File: src/rtl/tilelink_ad_arbiter.sv
// Two-master TileLink-UL arbiter for the A and D channels.
// One transaction is in flight at a time. Masters are picked round-robin.
// The grant stays locked from A acceptance until the last D beat.
module tilelink_ad_arbiter #(
  parameter int BEAT_BYTES = 4,
  parameter int MAX_SIZE   = 6
) (
  input  logic        clock,
  input  logic        reset,

  input  logic        m0_a_valid,
  output logic        m0_a_ready,
  input  logic [2:0]  m0_a_bits_opcode,
  input  logic [2:0]  m0_a_bits_param,
  input  logic [3:0]  m0_a_bits_size,
  input  logic        m0_a_bits_source,
  input  logic [31:0] m0_a_bits_address,
  input  logic [3:0]  m0_a_bits_mask,
  input  logic [31:0] m0_a_bits_data,
  input  logic        m0_d_ready,
  output logic        m0_d_valid,
  output logic [2:0]  m0_d_bits_opcode,
  output logic [1:0]  m0_d_bits_param,
  output logic [3:0]  m0_d_bits_size,
  output logic        m0_d_bits_source,
  output logic        m0_d_bits_sink,
  output logic [1:0]  m0_d_bits_addr_lo,
  output logic [31:0] m0_d_bits_data,
  output logic        m0_d_bits_error,

  input  logic        m1_a_valid,
  output logic        m1_a_ready,
  input  logic [2:0]  m1_a_bits_opcode,
  input  logic [2:0]  m1_a_bits_param,
  input  logic [3:0]  m1_a_bits_size,
  input  logic        m1_a_bits_source,
  input  logic [31:0] m1_a_bits_address,
  input  logic [3:0]  m1_a_bits_mask,
  input  logic [31:0] m1_a_bits_data,
  input  logic        m1_d_ready,
  output logic        m1_d_valid,
  output logic [2:0]  m1_d_bits_opcode,
  output logic [1:0]  m1_d_bits_param,
  output logic [3:0]  m1_d_bits_size,
  output logic        m1_d_bits_source,
  output logic        m1_d_bits_sink,
  output logic [1:0]  m1_d_bits_addr_lo,
  output logic [31:0] m1_d_bits_data,
  output logic        m1_d_bits_error,

  output logic        s_a_valid,
  input  logic        s_a_ready,
  output logic [2:0]  s_a_bits_opcode,
  output logic [2:0]  s_a_bits_param,
  output logic [3:0]  s_a_bits_size,
  output logic        s_a_bits_source,
  output logic [31:0] s_a_bits_address,
  output logic [3:0]  s_a_bits_mask,
  output logic [31:0] s_a_bits_data,

  input  logic        s_d_valid,
  output logic        s_d_ready,
  input  logic [2:0]  s_d_bits_opcode,
  input  logic [1:0]  s_d_bits_param,
  input  logic [3:0]  s_d_bits_size,
  input  logic        s_d_bits_source,
  input  logic        s_d_bits_sink,
  input  logic [1:0]  s_d_bits_addr_lo,
  input  logic [31:0] s_d_bits_data,
  input  logic        s_d_bits_error,

  output logic        owner,
  output logic        busy
);

  localparam int       CNT_W      = MAX_SIZE - 1;
  localparam int       BEAT_SHIFT = $clog2(BEAT_BYTES);
  localparam logic [2:0] OP_GET   = 3'd4;

  typedef enum logic [1:0] {IDLE, ARB, REQ, RESP} state_t;

  state_t             state;
  state_t             state_next;
  logic               prio;
  logic [2:0]         op_opcode;
  logic [3:0]         op_size;
  logic [CNT_W-1:0]   beat_cnt;
  logic [CNT_W-1:0]   beats;
  logic [3:0]         eff_size;
  logic               last;

  logic               a_valid_sel;
  logic [2:0]         a_opcode_sel;
  logic [3:0]         a_size_sel;
  logic               d_ready_sel;
  logic               a_fire;
  logic               d_fire;

  assign a_valid_sel  = owner ? m1_a_valid       : m0_a_valid;
  assign a_opcode_sel = owner ? m1_a_bits_opcode : m0_a_bits_opcode;
  assign a_size_sel   = owner ? m1_a_bits_size   : m0_a_bits_size;
  assign d_ready_sel  = owner ? m1_d_ready       : m0_d_ready;
  assign a_fire       = (state == REQ)  && a_valid_sel && s_a_ready;
  assign d_fire       = (state == RESP) && s_d_valid && d_ready_sel;
  assign busy         = (state != IDLE);

  // Burst length of the latched op: only Get returns multiple beats; oversize clamps to MAX_SIZE
  always_comb begin
    eff_size = (op_size > 4'(MAX_SIZE)) ? 4'(MAX_SIZE) : op_size;
    beats    = CNT_W'(1);
    if (op_opcode == OP_GET && eff_size > 4'(BEAT_SHIFT))
      beats = CNT_W'(1) << (eff_size - 4'(BEAT_SHIFT));
  end

  assign last = ((beat_cnt + CNT_W'(1)) == beats);

  // State register
  always_ff @(posedge clock or negedge reset) begin
    if (!reset) state <= IDLE;
    else        state <= state_next;
  end

  // Next-state logic; ARB exists so the path mux only ever sees a registered owner
  always_comb begin
    state_next = state;
    case (state)
      IDLE: if (m0_a_valid || m1_a_valid) state_next = ARB;
      ARB:  state_next = REQ;
      REQ: begin
        if (a_fire)            state_next = RESP;
        else if (!a_valid_sel) state_next = IDLE;
      end
      RESP: if (d_fire && last) state_next = IDLE;
      default: state_next = IDLE;
    endcase
  end

  // Grant, round-robin priority, latched op and beat counter
  always_ff @(posedge clock or negedge reset) begin
    if (!reset) begin
      owner     <= 1'b0;
      prio      <= 1'b0;
      op_opcode <= '0;
      op_size   <= '0;
      beat_cnt  <= '0;
    end else begin
      if (state == IDLE) begin
        if (m0_a_valid && m1_a_valid) owner <= prio;
        else if (m1_a_valid)          owner <= 1'b1;
        else if (m0_a_valid)          owner <= 1'b0;
      end
      if (a_fire) begin
        op_opcode <= a_opcode_sel;
        op_size   <= a_size_sel;
        beat_cnt  <= '0;
        prio      <= ~owner;
      end else if (d_fire && !last) begin
        beat_cnt  <= beat_cnt + CNT_W'(1);
      end
    end
  end

  // Path muxes driven from registered owner and state; unselected paths read as zero
  always_comb begin
    s_a_valid         = 1'b0;
    s_a_bits_opcode   = '0;
    s_a_bits_param    = '0;
    s_a_bits_size     = '0;
    s_a_bits_source   = 1'b0;
    s_a_bits_address  = '0;
    s_a_bits_mask     = '0;
    s_a_bits_data     = '0;
    m0_a_ready        = 1'b0;
    m1_a_ready        = 1'b0;
    s_d_ready         = 1'b0;
    m0_d_valid        = 1'b0;
    m0_d_bits_opcode  = '0;
    m0_d_bits_param   = '0;
    m0_d_bits_size    = '0;
    m0_d_bits_source  = 1'b0;
    m0_d_bits_sink    = 1'b0;
    m0_d_bits_addr_lo = '0;
    m0_d_bits_data    = '0;
    m0_d_bits_error   = 1'b0;
    m1_d_valid        = 1'b0;
    m1_d_bits_opcode  = '0;
    m1_d_bits_param   = '0;
    m1_d_bits_size    = '0;
    m1_d_bits_source  = 1'b0;
    m1_d_bits_sink    = 1'b0;
    m1_d_bits_addr_lo = '0;
    m1_d_bits_data    = '0;
    m1_d_bits_error   = 1'b0;
    case (state)
      REQ: begin
        if (owner) begin
          s_a_valid        = m1_a_valid;
          s_a_bits_opcode  = m1_a_bits_opcode;
          s_a_bits_param   = m1_a_bits_param;
          s_a_bits_size    = m1_a_bits_size;
          s_a_bits_source  = m1_a_bits_source;
          s_a_bits_address = m1_a_bits_address;
          s_a_bits_mask    = m1_a_bits_mask;
          s_a_bits_data    = m1_a_bits_data;
          m1_a_ready       = s_a_ready;
        end else begin
          s_a_valid        = m0_a_valid;
          s_a_bits_opcode  = m0_a_bits_opcode;
          s_a_bits_param   = m0_a_bits_param;
          s_a_bits_size    = m0_a_bits_size;
          s_a_bits_source  = m0_a_bits_source;
          s_a_bits_address = m0_a_bits_address;
          s_a_bits_mask    = m0_a_bits_mask;
          s_a_bits_data    = m0_a_bits_data;
          m0_a_ready       = s_a_ready;
        end
      end
      RESP: begin
        if (owner) begin
          m1_d_valid        = s_d_valid;
          m1_d_bits_opcode  = s_d_bits_opcode;
          m1_d_bits_param   = s_d_bits_param;
          m1_d_bits_size    = s_d_bits_size;
          m1_d_bits_source  = s_d_bits_source;
          m1_d_bits_sink    = s_d_bits_sink;
          m1_d_bits_addr_lo = s_d_bits_addr_lo;
          m1_d_bits_data    = s_d_bits_data;
          m1_d_bits_error   = s_d_bits_error;
          s_d_ready         = m1_d_ready;
        end else begin
          m0_d_valid        = s_d_valid;
          m0_d_bits_opcode  = s_d_bits_opcode;
          m0_d_bits_param   = s_d_bits_param;
          m0_d_bits_size    = s_d_bits_size;
          m0_d_bits_source  = s_d_bits_source;
          m0_d_bits_sink    = s_d_bits_sink;
          m0_d_bits_addr_lo = s_d_bits_addr_lo;
          m0_d_bits_data    = s_d_bits_data;
          m0_d_bits_error   = s_d_bits_error;
          s_d_ready         = m0_d_ready;
        end
      end
      default: ;
    endcase
  end

endmodule
File: config.mk
export PLATFORM = asap7
export DESIGN_NAME = tilelink_ad_arbiter
export DESIGN_NICKNAME = d
export VERILOG_FILES = /design/src/rtl/tilelink_ad_arbiter.sv
export SDC_FILE = /design/constraint.sdc
export NUM_CORES = 1
export LEC_CHECK = 0
export BUFFER_PORTS_ARGS = -buffer_cell BUFx2_ASAP7_75t_R
export CORE_UTILIZATION = 30
export CORNER = BC
export DETAILED_ROUTE_END_ITERATION = 8
export PLACE_DENSITY = 0.69
export SLEW_MARGIN = 20
export SYNTH_ARGS = -nofsm -noshare
export SYNTH_HDL_FRONTEND = slang
export SYNTH_SLANG_ARGS = --single-unit
File: constraint.sdc
# times in ps, capacitances in fF
create_clock -name clock -period 350 [get_ports clock]
set_input_delay 35 -clock clock [delete_from_list [all_inputs] [get_ports clock]]
set_output_delay 35 -clock clock [all_outputs]
set_load 1 [all_outputs]
File: asap7_excerpts/config.mk
# Excerpt of asap7/config.mk
# The design's config.mk overrides what is set with ?=.
export DONT_USE_CELLS          = *x1p*_ASAP7* *xp*_ASAP7*
export DONT_USE_CELLS          += SDF* ICG*
export PLACE_DENSITY ?= 0.60
export MIN_ROUTING_LAYER       ?= M2
export MIN_CLK_ROUTING_LAYER   ?= M4
export MAX_ROUTING_LAYER       ?= M7
File: asap7_excerpts/tech.lef
# Excerpt of asap7/lef/asap7_tech_1x_201209.lef
LAYER M1
  TYPE ROUTING ;
  DIRECTION VERTICAL ;
  PITCH 0.036 ;
  WIDTH 0.018 ;
END M1
LAYER M2
  TYPE ROUTING ;
  DIRECTION HORIZONTAL ;
  WIDTH 0.018 ;
  PITCH 0.045 0.036 ;
END M2
LAYER M3
  TYPE ROUTING ;
  DIRECTION VERTICAL ;
  PITCH 0.036 ;
  WIDTH 0.018 ;
END M3
LAYER M4
  TYPE ROUTING ;
  DIRECTION HORIZONTAL ;
  PITCH 0.048 ;
  WIDTH 0.024 ;
END M4
LAYER M5
  TYPE ROUTING ;
  DIRECTION VERTICAL ;
  PITCH 0.048 ;
  WIDTH 0.024 ;
END M5
LAYER M6
  TYPE ROUTING ;
  DIRECTION HORIZONTAL ;
  PITCH 0.064 ;
  WIDTH 0.032 ;
END M6
LAYER M7
  TYPE ROUTING ;
  DIRECTION VERTICAL ;
  PITCH 0.064 ;
  WIDTH 0.032 ;
  TYPE ROUTING ;
  DIRECTION VERTICAL ;
END M7
# Excerpt of asap7/lef/asap7sc7p5t_28_R_1x_220121a.lef
SITE asap7sc7p5t
  CLASS CORE ;
  SIZE 0.054 BY 0.270 ;
END asap7sc7p5t
File: asap7_excerpts/setRC.tcl
# Excerpt of asap7/setRC.tcl
# Resistance in kohm and capacitance in fF, per um of wire. Final timing uses extracted values instead.
set_layer_rc -layer M2 -resistance 4.62311E-02 -capacitance 1.84542E-01
set_layer_rc -layer M3 -resistance 3.63251E-02 -capacitance 1.53955E-01
set_layer_rc -layer M4 -resistance 2.03083E-02 -capacitance 1.89434E-01
set_layer_rc -layer M5 -resistance 1.93005E-02 -capacitance 1.71593E-01
set_layer_rc -layer M6 -resistance 1.18619E-02 -capacitance 1.76146E-01
set_layer_rc -layer M7 -resistance 1.25311E-02 -capacitance 1.47030E-01
set_wire_rc -signal -resistance 3.23151E-02 -capacitance 1.73323E-01
set_wire_rc -clock -resistance 5.13971E-02 -capacitance 1.44549E-01
File: asap7_excerpts/cells.lib
/* An excerpt, not the whole library; the values are those that the flow read. It holds, for a
   selection of cell families, the type with the most instances after synthesis (run 1). It also
   covers part of the worst setup path after synthesis (run 1). Delay tables are given for some arcs
   of that path, cut to the rows and columns near its slews and loads. Units and nominal conditions,
   the same in each file, are given once. Everything else is left out. */
/* asap7/lib/NLDM/asap7sc7p5t_AO_RVT_FF_nldm_211120.lib.gz */
library (asap7sc7p5t_AO_RVT_FF_nldm_211120) {
  delay_model : table_lookup;
  capacitive_load_unit (1,ff);
  leakage_power_unit : "1pW";
  time_unit : "1ps";
  voltage_unit : "1V";
  input_threshold_pct_fall : 50;
  input_threshold_pct_rise : 50;
  nom_temperature : 0;
  nom_voltage : 0.77;
  output_threshold_pct_fall : 50;
  output_threshold_pct_rise : 50;
  slew_lower_threshold_pct_fall : 10;
  slew_lower_threshold_pct_rise : 10;
  slew_upper_threshold_pct_fall : 90;
  slew_upper_threshold_pct_rise : 90;
  operating_conditions (PVT_0P77V_0C) {
    process : 1;
    temperature : 0;
    voltage : 0.77;
  }
  cell (AO21x1_ASAP7_75t_R) {
    area : 0.08748;
    leakage_power () {
      value : 82.0151;
    }
    pin (Y) {
      direction : output;
      function : "(A1 * A2) + (B)";
      max_capacitance : 46.08;
    }
    pin (A1) {
      direction : input;
      capacitance : 0.620008;
    }
    pin (A2) {
      direction : input;
      capacitance : 0.634173;
    }
    pin (B) {
      direction : input;
      capacitance : 0.634463;
    }
  }
}
/* asap7/lib/NLDM/asap7sc7p5t_INVBUF_RVT_FF_nldm_220122.lib.gz */
library (asap7sc7p5t_INVBUF_RVT_FF_nldm_211120) {
  cell (BUFx2_ASAP7_75t_R) {
    area : 0.0729;
    leakage_power () {
      value : 86.9786;
    }
    pin (Y) {
      direction : output;
      function : "A";
      max_capacitance : 92.16;
    }
    pin (A) {
      direction : input;
      capacitance : 0.577042;
    }
  }
}
/* asap7/lib/NLDM/asap7sc7p5t_OA_RVT_FF_nldm_211120.lib.gz */
library (asap7sc7p5t_OA_RVT_FF_nldm_211120) {
  lu_table_template (delay_template_7x7_x1) {
    variable_1 : input_net_transition;
    variable_2 : total_output_net_capacitance;
  }
  cell (OA211x2_ASAP7_75t_R) {
    area : 0.11664;
    pin (Y) {
      direction : output;
      function : "(A1 * B * C) + (A2 * B * C)";
      max_capacitance : 92.16;
      timing () {
        related_pin : "A2";
        timing_sense : positive_unate;
        timing_type : combinational;
        cell_fall (delay_template_7x7_x1) {
          index_1 ("10, 20");
          index_2 ("1.44, 2.88");
          values ( \
            "23.5575, 26.3436", \
            "26.6167, 29.4031" \
          );
        }
      }
    }
    pin (A1) {
      direction : input;
      capacitance : 0.541166;
    }
    pin (A2) {
      direction : input;
      capacitance : 0.570419;
    }
    pin (B) {
      direction : input;
      capacitance : 0.437017;
    }
    pin (C) {
      direction : input;
      capacitance : 0.447261;
    }
  }
}
/* asap7/lib/NLDM/asap7sc7p5t_SIMPLE_RVT_FF_nldm_211120.lib.gz */
library (asap7sc7p5t_SIMPLE_RVT_FF_nldm_250407) {
  lu_table_template (delay_template_7x7) {
    variable_1 : input_net_transition;
    variable_2 : total_output_net_capacitance;
  }
  cell (AND2x2_ASAP7_75t_R) {
    area : 0.08748;
    cell_leakage_power : 91.3895;
    leakage_power () {
      value : 91.3895;
    }
    pin (Y) {
      direction : output;
      function : "(A * B)";
      max_capacitance : 92.16;
    }
    pin (A) {
      direction : input;
      capacitance : 0.565527;
    }
    pin (B) {
      direction : input;
      capacitance : 0.577011;
    }
  }
  cell (AND2x4_ASAP7_75t_R) {
    area : 0.1458;
    pin (Y) {
      direction : output;
      function : "(A * B)";
      max_capacitance : 184.32;
      timing () {
        related_pin : "B";
        timing_sense : positive_unate;
        timing_type : combinational;
        cell_rise (delay_template_7x7) {
          index_1 ("5, 10, 20, 40");
          index_2 ("2.88, 5.76");
          values ( \
            "14.0492, 16.5452", \
            "15.5063, 17.9984", \
            "18.0845, 20.5913", \
            "21.4356, 23.9774" \
          );
        }
      }
    }
    pin (A) {
      direction : input;
      capacitance : 1.12829;
    }
    pin (B) {
      direction : input;
      capacitance : 1.0873;
    }
  }
  cell (OR4x1_ASAP7_75t_R) {
    area : 0.10206;
    pin (Y) {
      direction : output;
      function : "(A) + (B) + (C) + (D)";
      max_capacitance : 46.08;
      timing () {
        related_pin : "B";
        timing_sense : positive_unate;
        timing_type : combinational;
        cell_fall (delay_template_7x7) {
          index_1 ("20, 40");
          index_2 ("0.72, 1.44, 2.88");
          values ( \
            "26.8262, 29.6945, 34.3977", \
            "30.6761, 33.656, 38.4304" \
          );
        }
      }
    }
    pin (A) {
      direction : input;
      capacitance : 0.65693;
    }
    pin (B) {
      direction : input;
      capacitance : 0.613645;
    }
    pin (C) {
      direction : input;
      capacitance : 0.612334;
    }
    pin (D) {
      direction : input;
      capacitance : 0.630443;
    }
  }
  cell (XNOR2x1_ASAP7_75t_R) {
    area : 0.17496;
    pin (Y) {
      direction : output;
      function : "(A * B) + (!A * !B)";
      max_capacitance : 46.08;
      timing () {
        related_pin : "B";
        timing_sense : non_unate;
        timing_type : combinational;
        cell_rise (delay_template_7x7) {
          index_1 ("5, 10, 20");
          index_2 ("0.72, 1.44");
          values ( \
            "7.48955, 9.42992", \
            "8.69749, 10.626", \
            "10.4827, 12.7339" \
          );
        }
      }
    }
    pin (A) {
      direction : input;
      capacitance : 1.68122;
    }
    pin (B) {
      direction : input;
      capacitance : 1.69924;
    }
  }
}
The excerpt's cells in the synthesized netlist (run 1)
{"lib_cell": "AND2x2", "count": 164, "total_area_um2": 14.347}
{"lib_cell": "AO21x1", "count": 83, "total_area_um2": 7.261}
{"lib_cell": "BUFx2", "count": 49, "total_area_um2": 3.572}
{"lib_cell": "XNOR2x1", "count": 4, "total_area_um2": 0.700}
{"lib_cell": "OA211x2", "count": 3, "total_area_um2": 0.350}
{"lib_cell": "OR4x1", "count": 2, "total_area_um2": 0.204}
{"lib_cell": "AND2x4", "count": 1, "total_area_um2": 0.146}
{"lib_cell": "types not in the excerpt (19)", "count": 176, "total_area_um2": 20.674}
{"lib_cell": "all cells", "count": 482, "total_area_um2": 47.254}

Worst setup path after synthesis (run 1), arc by arc
OpenSTA, ideal clock, no wires.
{"block": "synth_path_start", "path_kind": "flip-flop to flip-flop", "launch_clock_arrival_ps": 0.0}
{"lib_cell": "DFFASRHQNx1", "arc": "CLK -> QN", "edge_in_out": "rise -> fall", "input_slew_ps": 0.0, "fanout": 6, "load_cap_fF": 5.04, "cell_delay_ps": 52.5, "out_arrival_ps": 52.5}
{"lib_cell": "OR4x1", "arc": "B -> Y", "edge_in_out": "fall -> fall", "input_slew_ps": 37.1, "fanout": 1, "load_cap_fF": 1.70, "cell_delay_ps": 33.9, "out_arrival_ps": 86.4}
{"lib_cell": "XNOR2x1", "arc": "B -> Y", "edge_in_out": "fall -> fall", "input_slew_ps": 15.5, "fanout": 2, "load_cap_fF": 2.18, "cell_delay_ps": 19.5, "out_arrival_ps": 105.9}
{"lib_cell": "XOR2x2", "arc": "B -> Y", "edge_in_out": "fall -> fall", "input_slew_ps": 16.4, "fanout": 1, "load_cap_fF": 0.53, "cell_delay_ps": 19.8, "out_arrival_ps": 125.7}
{"lib_cell": "AO221x2", "arc": "C -> Y", "edge_in_out": "fall -> fall", "input_slew_ps": 6.5, "fanout": 4, "load_cap_fF": 2.89, "cell_delay_ps": 28.9, "out_arrival_ps": 154.6}
{"lib_cell": "OA211x2", "arc": "A2 -> Y", "edge_in_out": "fall -> fall", "input_slew_ps": 14.1, "fanout": 2, "load_cap_fF": 2.80, "cell_delay_ps": 27.5, "out_arrival_ps": 182.1}
{"lib_cell": "XNOR2x1", "arc": "B -> Y", "edge_in_out": "fall -> rise", "input_slew_ps": 14.7, "fanout": 1, "load_cap_fF": 1.09, "cell_delay_ps": 10.6, "out_arrival_ps": 192.7}
{"lib_cell": "AND2x4", "arc": "B -> Y", "edge_in_out": "rise -> rise", "input_slew_ps": 19.7, "fanout": 1, "load_cap_fF": 0.62, "cell_delay_ps": 16.0, "out_arrival_ps": 208.7}
{"block": "synth_path_end", "t_arrival_ps": 208.7, "required_ps": 335.4, "path_slack_ps": 126.8}

==> metrics.yaml, run 1 <==
yosysTopAreaCell: "AND2x2"
numCtsBuffers: 3
clkLatencyLatePin_ps: 38
drc: 0
multi_input_area_um2: 37.22
outcome: "finished, final reports clean"
hp-class: "in2async"
port_buffers: 390
ant_nets: 0
m4_usage_pct: 11.06
swShare_pct: 44.21
relSlewSlack_pct: 44.60
intPower_uw: 852.2
p_clk_share_pct: 3.7
synth.distinct_cells: 26
crit_arrival_ps: 260
avgSynthCellArea_um2: 0.09804
path_class: "reg2out"
synth_comb_area_leader: "simple AND/OR/NAND/NOR gates"
p_per_area_nw_per_um2: 19940
die-area_um2: 211.7
cts_tree: "built"
cts.sinks: 16
syn_area_um2: 47.25
dpl.hpwl_um: 1713
fill_cells: 883
grt_use_total_pct: 11.08
fin_nets: 1060
hold_buffers: 0
synthArstFlopShare_pct: 100.0
critPathMaxFanout: 130
synthSimpleGateAreaFrac_pct: 55.79
layout-drive-gt1-share_pct: 69.42
fin_crit_ps: 294.6
grt.overflow.total: 0
setup-tns-final_ps: 0
worstMarginPinSlew_ps: 177.3
cts_setup_buffers: 0
layout.cells.non_filler: 939
grt_max_degree: 131
synth_cells: 482
startpoint_type: "flop"
drtIter0Drc: 183
synth_compound_area_share_pct: 20.70
grt_pass1_vias: 5485
synth.area.top_cells: "AND2x2 30%, AND3x1 18%, AO21x1 15%, DFFASRHQNx1 13%, BUFx2 7.6%"
grt_use_m2_pct: 19.33
drt_pass1_iterations: 4
grt.m3_usage_pct: 17.95
crit_path_end_kind: "output pin"
max_clock_freq_mhz: 3394
gp_routability_congestion: 0.6214
cts-resized-gates: 0
maxSlewViolCount: 0
setup_viol_count_final: 0
diodes: 0
ys_top_cells_by_count: "164 x AND2x2, 99 x AND3x1, 83 x AO21x1"
finalCritPeriodShare_pct: 84.18
area_growth_pct: 62.17
path_clk_slew_ps: 15
dp.cells: 935
wl_per_cell_um: 2.178
coreArea_um2: 154.9
yosysWarnings: 1
synth_top_cell_area_share_pct: 30.36
max-vdd-ir-drop_mv: 5.859
viasPerCell: 6.218
start_util_pct: 30.50
ys_seq_elements: 16
required_ps: 315
io_pins: 391
synth_seq_area_share_pct: 12.84
cts_buffer_depth: 2
grt.busiest_layer: "M2"
die_h_um: 14.55
vias: 5839
p_comb_share_pct: 85.6
synth_fa_ha_area_share_pct: 0
rows: 46
yosysMostFrequentCell: "AND2x2"
htreeDepth: 1
hold_viol_final: 0
ff_latch_area_um2: 6.065
cts-root-buf: "BUFx4"
rsz0062_at_grt: "no"
synth_ff_type: "DFFASRHQNx1"
die_w_um: 14.55
power_leakage_uw: 0.05190
p_switching_uw: 675.4
seq_power_share_pct: 10.7
drv_cap: 0
clock-skew-final_ps: 1.987
finalWirelength_um: 2045
grt_pass1_wl_um: 2933
utilization_pct: 49.46
synth_xor_area_share_pct: 2.160
==> final timing paths <==
check	depth (start not counted)	start	slack, ps	to
setup reg to reg	6	owner$_DFFE_PN0P_	91	op_size[3]$_DFFE_PN0P_
min in group clock	2	m1_a_valid	14	owner$_DFFE_PN0P_
hold / removal	1	reset	3	beat_cnt[3]$_DFFE_PN0P_
setup / recovery	5	owner$_DFFE_PN0P_	55	s_a_bits_address[18]
hold reg to reg	2	prio$_DFFE_PN0P_	50	prio$_DFFE_PN0P_
max in group asynchronous	1	reset	337	beat_cnt[4]$_DFFE_PN0P_
==> worst max-delay path: stages, from the launching register on <==
cell	delay, ps
DFFASRHQNx1	51
BUFx6f	37
AND2x2	42
AO21x1	16
AND2x2	14
BUFx2	15
==> state kept, by name, summed over array words and instances, names as in the netlist <==
name	count
beat_cnt	5
op_opcode	3
op_size	4
owner	1
prio	1
state	2
==> per-layer routing <==
metal	vias to the layer above	wire, µm
M1	2326	-
M4	248	420
M5	0	250
M6	0	0
M2	2695	582
M3	570	792
M7	-	0
==> cell families after synthesis <==
| kind of cell | after synthesis |
|---|---|
| other | 1 |
| XOR/XNOR | 6 |
| AND/OR/NAND/NOR | 298 |
| AO/OA/AOI/OAI | 105 |
| buffers and inverters | 56 |
| flip-flops | 16 |
==> per-stage QoR <==
step / cell area [µm²] / hold slack [ps] / power [µW] / worst slack [ps]
detailed placement: 76.15 / 42.11 / 1466 / 88.83
CTS: 76.63 / 2.905 / 1525 / 80.33
floorplan: 47.91 / 18.10 / 1134 / 126.8
finish: 76.63 / 2.506 / 1528 / 55.39
global placement: 76.15 / 42.16 / 1467 / 88.78
global route: 76.63 / 2.850 / 1590 / 52.53
==> layout by cell type, fill, tap and decap left out, drive strengths merged, types with 4 or more instances in the layout <==
master     count
OA21          12
XNOR2          4
OR3            4
AND2         165
DFFASRHQN     16
TIEHI         16
BUF          400
AO21          83
NAND2         14
NOR2           7
AND3          99
INV            6
==> layout make-up <==
class	count	share of cell area [%]
Clock buffer	4	0.6279
Inverter	6	0.3805
Multi-Input combinational cell	409	48.57
Sequential cell	16	7.915
Tap cell	92	3.501
Tie cell	16	0.9132
Timing Repair Buffer	396	38.09
==> power groups by stage <==
stage	combinational (µW)	sequential, µW	clock [µW]
after global routing	1360	166	59.7
after global placement	1300	165	0
after CTS	1300	163	57.0
after floorplan	980	154	0
after detailed placement	1300	164	0
final	1310	163	56.4
Note: power is estimated with default switching activity, not from simulation.
==> inputs of run 2 (changes only) <==
Settings changed: ABC_AREA set to 1, PLACE_DENSITY 0.69 to 0.71.
Clock period 350 ps to 240 ps, I/O delays scaled along.
==> metrics.yaml, run 2 <==
largest_reg_flops: 5  # unchanged
path_clk_slew_ps: 15  # about the same
dpl.hpwl_um: 1751  # was 1713 µm
relSlewSlack_pct: 54.37  # was 44.60%
critPathMaxStageDelay_ps: 48  # was 51 ps
r2r-start: "beat_cnt[0]$_DFFE_PN0P_"  # was owner$_DFFE_PN0P_
drc: 0  # unchanged
yosysMostFrequentCell: "OA21x2"  # was AND2x2
clock-skew-final_ps: 1.780  # was 1.987 ps
wl_per_cell_um: 2.296  # was 2.178 µm
cts_buffer_depth: 2  # unchanged
htreeDepth: 1  # unchanged
wl_m3_um: 795  # was 792 µm
die-area_um2: 210.0  # was 211.7 µm²
maxSlewViolCount: 0  # unchanged
syn_area_um2: 46.80  # was 47.25 µm²
setup_viol_count_final: 85  # was 0
crit_start: "state[1]$_DFFE_PN0P_"  # was owner$_DFFE_PN0P_
synth_cells: 448  # was 482
gp_routability_congestion: 0.6613  # was 0.6214
final_common_cell: "BUFx2"  # unchanged
synth.distinct_cells: 26  # unchanged
r2r_setup_slack_ps: 14  # was 91 ps
cts.sinks: 16  # unchanged
required_ps: 216  # was 315 ps
finalWirelength_um: 2101  # was 2045 µm
io_pins: 391  # unchanged
die_w_um: 14.49  # was 14.55 µm
drtIter0Drc: 132  # was 183
start_util_pct: 31.01  # was 30.50%
regMostFlops: "beat_cnt"  # unchanged
fin_crit_ps: 255.4
hold_viol_final: 0  # unchanged
critPathMaxFanout: 95  # was 130
area_growth_pct: 67.04  # was 62.17%
setup-tns-final_ps: -785.1  # was 0 ps
rsz0062_at_grt: "no"  # unchanged
path_cells: "BUFx3, NOR2x2, BUFx24, AND3x1, BUFx2"  # was BUFx6f, AND2x2, AO21x1, AND2x2, BUFx2
whs_ps: 2.486  # was 2.506 ps
cp_slowest_cell: "DFFASRHQNx1"  # unchanged
max_clock_freq_mhz: 3916
crit_buf_inv: 3  # was 2
outcome: "finished, violations left"  # was finished, final reports clean
drt_pass1_iterations: 4  # unchanged
timing.final.ws_setup_ps: -15.38  # was 55.39 ps
max-vdd-ir-drop_mv: 12.86  # was 5.859 mV
die_h_um: 14.49  # was 14.55 µm
cts-root-buf: "BUFx4"  # unchanged
synth.area.top_cells: "OA21x2 34%, AND3x1 18%, DFFASRHQNx1 13%, BUFx2 7.5%, NAND2x1 3.4%"  # was AND2x2 30%, AND3x1 18%, AO21x1 15%, DFFASRHQNx1 13%, BUFx2 7.6%
fin_nets: 1038  # was 1060
fin_area_um2: 78.18  # was 76.63 µm²
diodes: 0  # unchanged
synth_top_cell_area_share_pct: 33.80  # was 30.36%
port_buffers: 390  # unchanged
path_class: "reg2out"  # unchanged
layout-drive-gt1-share_pct: 73.21  # was 69.42%
grt_use_total_pct: 11.36  # was 11.08%
m2Wirelength_um: 586  # was 582 µm
p_total_uw: 2409  # was 1528 µW
synth_seq_area_share_pct: 12.96  # was 12.84%
worstMarginPinSlew_ps: 146.0  # was 177.3 ps
ys_top_cells_by_count: "155 x OA21x2, 98 x AND3x1, 48 x BUFx2"  # was 164 x AND2x2, 99 x AND3x1, 83 x AO21x1
ys_seq_elements: 16  # unchanged
grt_pass1_vias: 5687  # was 5485
avgSynthCellArea_um2: 0.1045  # was 0.09804 µm²
ant_nets: 0  # unchanged
startpoint_type: "flop"  # unchanged
post-place-ws_ps: 15.30  # was 88.83 ps
cpLargestDelayFamily: "buffers and inverters"  # was simple AND/OR/NAND/NOR gates
cts_tree: "built"  # unchanged
vias: 5932  # was 5839
clkLatencyLatePin_ps: 38  # about the same
fill_cells: 863  # was 883
grt_max_degree: 96  # was 131
coreArea_um2: 150.9  # was 154.9 µm²
synthArstFlopShare_pct: 100.0  # unchanged
synth_ff_type: "DFFASRHQNx1"  # unchanged
yosysWarnings: 1  # unchanged
route.m4.wl_um: 393  # was 420 µm
rr_endpoint: "beat_cnt[1]$_DFFE_PN0P_"  # was op_size[3]$_DFFE_PN0P_
hp-class: "in2async"  # unchanged
violations: "negative setup slack"
numCtsBuffers: 3  # unchanged
grt_pass1_wl_um: 3028  # was 2933 µm
crit_arrival_ps: 231  # was 260 ps
rows: 45  # was 46
crit_path_end_kind: "output pin"  # unchanged
yosysTopAreaCell: "OA21x2"  # was AND2x2
finalCritPeriodShare_pct: 106.4
placed_area_um2: 76.52  # was 76.15 µm²
final_cell_mix: "391 x BUFx2, 155 x OA21x2, 98 x AND3x1"  # was 390 x BUFx2, 164 x AND2x2, 99 x AND3x1
reg_top3: "beat_cnt x5, op_size x4, op_opcode x3"  # unchanged
power_leakage_uw: 0.05113  # was 0.05190 µW
grt.overflow.total: 0  # unchanged
crit_cells: 5  # unchanged
drv_cap: 0  # unchanged
viasPerCell: 6.483  # was 6.218
endpoint: "m0_d_bits_data[12]"  # was s_a_bits_address[18]
p_per_area_nw_per_um2: 30810  # was 19940 nW/µm²
worstRegToRegCells: 10  # was 6
-- run 2: changes by cell type in the layout (fill, tap and decap cells not counted), sizes merged, moves of 9 or more --
cell,before,now
AOI21,0,10
AO21,83,8
OA21,12,155
AND2,165,15
NOR2,7,16
INV,6,32
BUF,400,412
-- run 2: layout make-up --
cell class / count / area, µm² / share of cell area (%)
Multi-Input combinational cell: 349 / 35.76 / 45.75
Tie cell: 16 / 0.6998 / 0.8952
Tap cell: 90 / 2.624 / 3.357
Clock buffer: 4 / 0.4811 / 0.6154
Inverter: 32 / 1.473 / 1.884
Timing Repair Buffer: 408 / 31.07 / 39.74
Sequential cell: 16 / 6.065 / 7.758
-- run 2: power breakdown --
| part | switching (µW) | total (µW) | internal (µW) |
|---|---|---|---|
| clock network | 32.5 | 81.1 | 48.6 |
| logic | 973 | 2090 | 1120 |
| registers | 74.3 | 238 | 164 |
| total | 1080 | 2410 | 1330 |
-- run 2: routing by layer --
layer	part of all wire [%]	global-route usage, %	up-vias
M3	38	18.14	570
M5	16	9.548	0
M1	-	-	2283
M4	19	10.28	283
M7	0	0	-
M6	0	0	0
M2	28	19.41	2796
-- run 2: logic make-up after synthesis --
kind of cell              after synthesis  share of synthesized area (%)
DFF                                    16                          12.96
AOI/OAI and AO/OA                     183                          40.53
other                                   1                        0.09346
buffers and inverters                  82                          11.15
and+or+nand+nor                       160                          33.12
xor gates and xnor gates                6                          2.150
-- run 2: timing repair --
| item | 4_1_cts | 5_1_grt |
|---|---|---|
| setup endpoints to repair | 0 | 95 |
| resized for setup | 0 | 11 |
| setup buffers | 0 | 4 |
| hold buffers | 1 | 0 |
| endpoints found under the hold margin | 16 | 0 |
-- run 2: worst min-delay path by stage --
stage,startpoint,endpoint,slack (ps),depth (start not counted)
5_1_grt,reset,op_size[0]$_DFFE_PN0P_,2,2
2_1_floorplan,reset,beat_cnt[0]$_DFFE_PN0P_,7,0
6_report,reset,op_size[0]$_DFFE_PN0P_,2,2
4_1_cts,reset,op_size[0]$_DFFE_PN0P_,3,2
3_5_place_dp,reset,op_size[0]$_DFFE_PN0P_,31,1
3_3_place_gp,reset,op_size[0]$_DFFE_PN0P_,31,1
-- run 2: stage by stage --
step | util [%] | instances
after floorplan | - | 463
after global placement | 50.71 | 905
after detailed placement | 50.71 | 905
after CTS | 51.07 | 910
after global routing | 51.81 | 915
final | 51.81 | 915
==> inputs of run 3 (changes only) <==
Settings changed: GPL_TIMING_DRIVEN set to 0.
==> metrics.yaml, run 3 (synthesis gave the netlist of run 2 again) <==
outcome: "finished, final reports clean"  # was finished, violations left
hp-class: "in2async"  # unchanged
path_class: "reg2out"  # unchanged
area_growth_pct: 70.06  # was 67.04%
crit_top_cell: "BUFx6f"
grt_pass1_vias: 6151  # was 5687
grt_pass1_wl_um: 3322  # was 3028 µm
power_leakage_uw: 0.05130  # was 0.05113 µW
r2r-start: "op_size[3]$_DFFE_PN0P_"  # was beat_cnt[0]$_DFFE_PN0P_
crit_arrival_ps: 209  # was 231 ps
maxSlewViolCount: 0  # unchanged
path_clk_slew_ps: 16  # was 15 ps
fin_crit_ps: 233.1  # was 255.4 ps
hold_viol_final: 0  # unchanged
final_common_cell: "BUFx2"  # unchanged
cts.sinks: 16  # unchanged
viasPerCell: 6.599  # was 6.483
drv_cap: 0  # unchanged
drc: 0  # unchanged
wl_m3_um: 888  # was 795 µm
setup-tns-final_ps: 0  # was -785.1 ps
rows: 45  # unchanged
rsz0062_at_grt: "no"  # unchanged
crit_buf_inv: 6  # was 3
finalCritPeriodShare_pct: 97.14  # was 106.4%
grt.overflow.total: 0  # unchanged
path_cells: "BUFx6f, INVx1, BUFx4f, BUFx6f, BUFx3, OA21x2, BUFx2"  # was BUFx3, NOR2x2, BUFx24, AND3x1, BUFx2
finalWirelength_um: 2288  # was 2101 µm
htreeDepth: 1  # unchanged
crit_path_end_kind: "output pin"  # unchanged
cpLargestDelayFamily: "buffers and inverters"  # unchanged
die_h_um: 14.49  # unchanged
grt_max_degree: 17  # was 96
die-area_um2: 210.0  # unchanged
gp_routability_congestion: 0.6623  # was 0.6613
cp_slowest_cell: "DFFASRHQNx1"  # unchanged
max_clock_freq_mhz: 4290  # was 3916 MHz
grt_use_total_pct: 12.59  # was 11.36%
diodes: 0  # unchanged
m2Wirelength_um: 668  # was 586 µm
cts-root-buf: "BUFx4"  # unchanged
r2r_setup_slack_ps: 14  # about the same
start_util_pct: 31.01  # unchanged
io_pins: 391  # unchanged
fin_nets: 1073  # was 1038
critPathMaxStageDelay_ps: 44  # was 48 ps
required_ps: 216  # about the same
reg_top3: "beat_cnt x5, op_size x4, op_opcode x3"  # unchanged
max-vdd-ir-drop_mv: 5.865  # was 12.86 mV
cts_buffer_depth: 2  # unchanged
numCtsBuffers: 3  # unchanged
startpoint_type: "flop"  # unchanged
drtIter0Drc: 102  # was 132
ant_nets: 0  # unchanged
layout-drive-gt1-share_pct: 74.19  # was 73.21%
regMostFlops: "beat_cnt"  # unchanged
dpl.hpwl_um: 1981  # was 1751 µm
setup_viol_count_final: 0  # was 85
relSlewSlack_pct: 81.87  # was 54.37%
dp.cells: 943  # was 905
die_w_um: 14.49  # unchanged
layout.cells.non_filler: 950  # was 915
port_buffers: 390  # unchanged
cts_tree: "built"  # unchanged
route.m4.wl_um: 402  # was 393 µm
largest_reg_flops: 5  # unchanged
final_cell_mix: "429 x BUFx2, 155 x OA21x2, 98 x AND3x1"  # was 391 x BUFx2, 155 x OA21x2, 98 x AND3x1
wl_per_cell_um: 2.408  # was 2.296 µm
clock-skew-final_ps: 1.700  # was 1.780 ps
drt_pass1_iterations: 4  # unchanged
vias: 6269  # was 5932
clkLatencyLatePin_ps: 38  # about the same
critPathMaxFanout: 10  # was 95
worstMarginPinSlew_ps: 58.00  # was 146.0 ps
p_per_area_nw_per_um2: 30990  # was 30810 nW/µm²
coreArea_um2: 150.9  # unchanged
crit_start: "owner$_DFFE_PN0P_"  # was state[1]$_DFFE_PN0P_
[run 3: path summary, 6_finish.rpt]
path                       cells after the start                       to
max reg2reg                                   10  beat_cnt[2]$_DFFE_PN0P_
min reg2reg                                    1  beat_cnt[4]$_DFFE_PN0P_
max                                            7     s_a_bits_address[15]
max in group asynchronous                      2  beat_cnt[2]$_DFFE_PN0P_
min                                            2   op_size[3]$_DFFE_PN0P_
min in group clock                             4   op_size[3]$_DFFE_PN0P_
[run 3: cell type report]
| type | count | area, µm² |
|---|---|---|
| fillers | 895 | 71.31 |
| multi-input cells | 349 | 35.53 |
| repair buffers | 394 | 28.77 |
| flip-flops and latches | 16 | 6.065 |
| plain buffers | 49 | 3.966 |
| well taps | 90 | 2.624 |
| inverters | 32 | 1.458 |
| tie cells | 16 | 0.6998 |
| clock buffers | 4 | 0.4811 |
[run 3: worst register-to-register path: cells and delay by family, from the launching register on]
| kind | cells | stage delay, ps |
|---|---|---|
| AO/OA/AOI/OAI | 2 | 34 |
| XOR/XNOR | 1 | 23 |
| buffers and inverters | 2 | 24 |
| flip-flops | 1 | 55 |
| AND/OR/NAND/NOR | 5 | 76 |
[run 3: repair_timing]
item                                    4_1_cts  5_1_grt
setup buffers                                 0        3
pin swaps                                     0        0
endpoints found under the setup margin       45       93
hold endpoints to repair                     16        0
resized for setup                            10        4
hold buffers                                  1        0
[run 3: metal layers]
layer,track usage (%),part of all wire (%),vias up
M6,0.2442,0.17,4
M7,0,0,-
M3,20.98,39,625
M4,9.789,18,281
M5,9.666,14,2
M2,22.59,29,3005
M1,-,-,2352
[run 3: report_power, final]
group / switching (µW) / internal [µW] / leakage (µW)
logic: 1020 / 1130 / 0.0491
registers: 67.9 / 163 / 0.00182
clock network: 35.1 / 48.6 / 0.000381
total: 1120 / 1340 / 0.0513
[run 3: through the flow]
step	worst slack, ps	utilization [%]	instance area, µm²	hold WS (ps)	power [µW]
after floorplan	24.63	-	47.46	7.097	1726
after CTS	2.504	52.54	79.29	2.866	2454
after global placement	13.45	52.03	78.51	31.16	2348
after detailed placement	12.34	52.03	78.51	31.07	2346
after global routing	0.7000	52.74	79.59	2.390	2565
final	6.873	52.74	79.59	1.018	2466
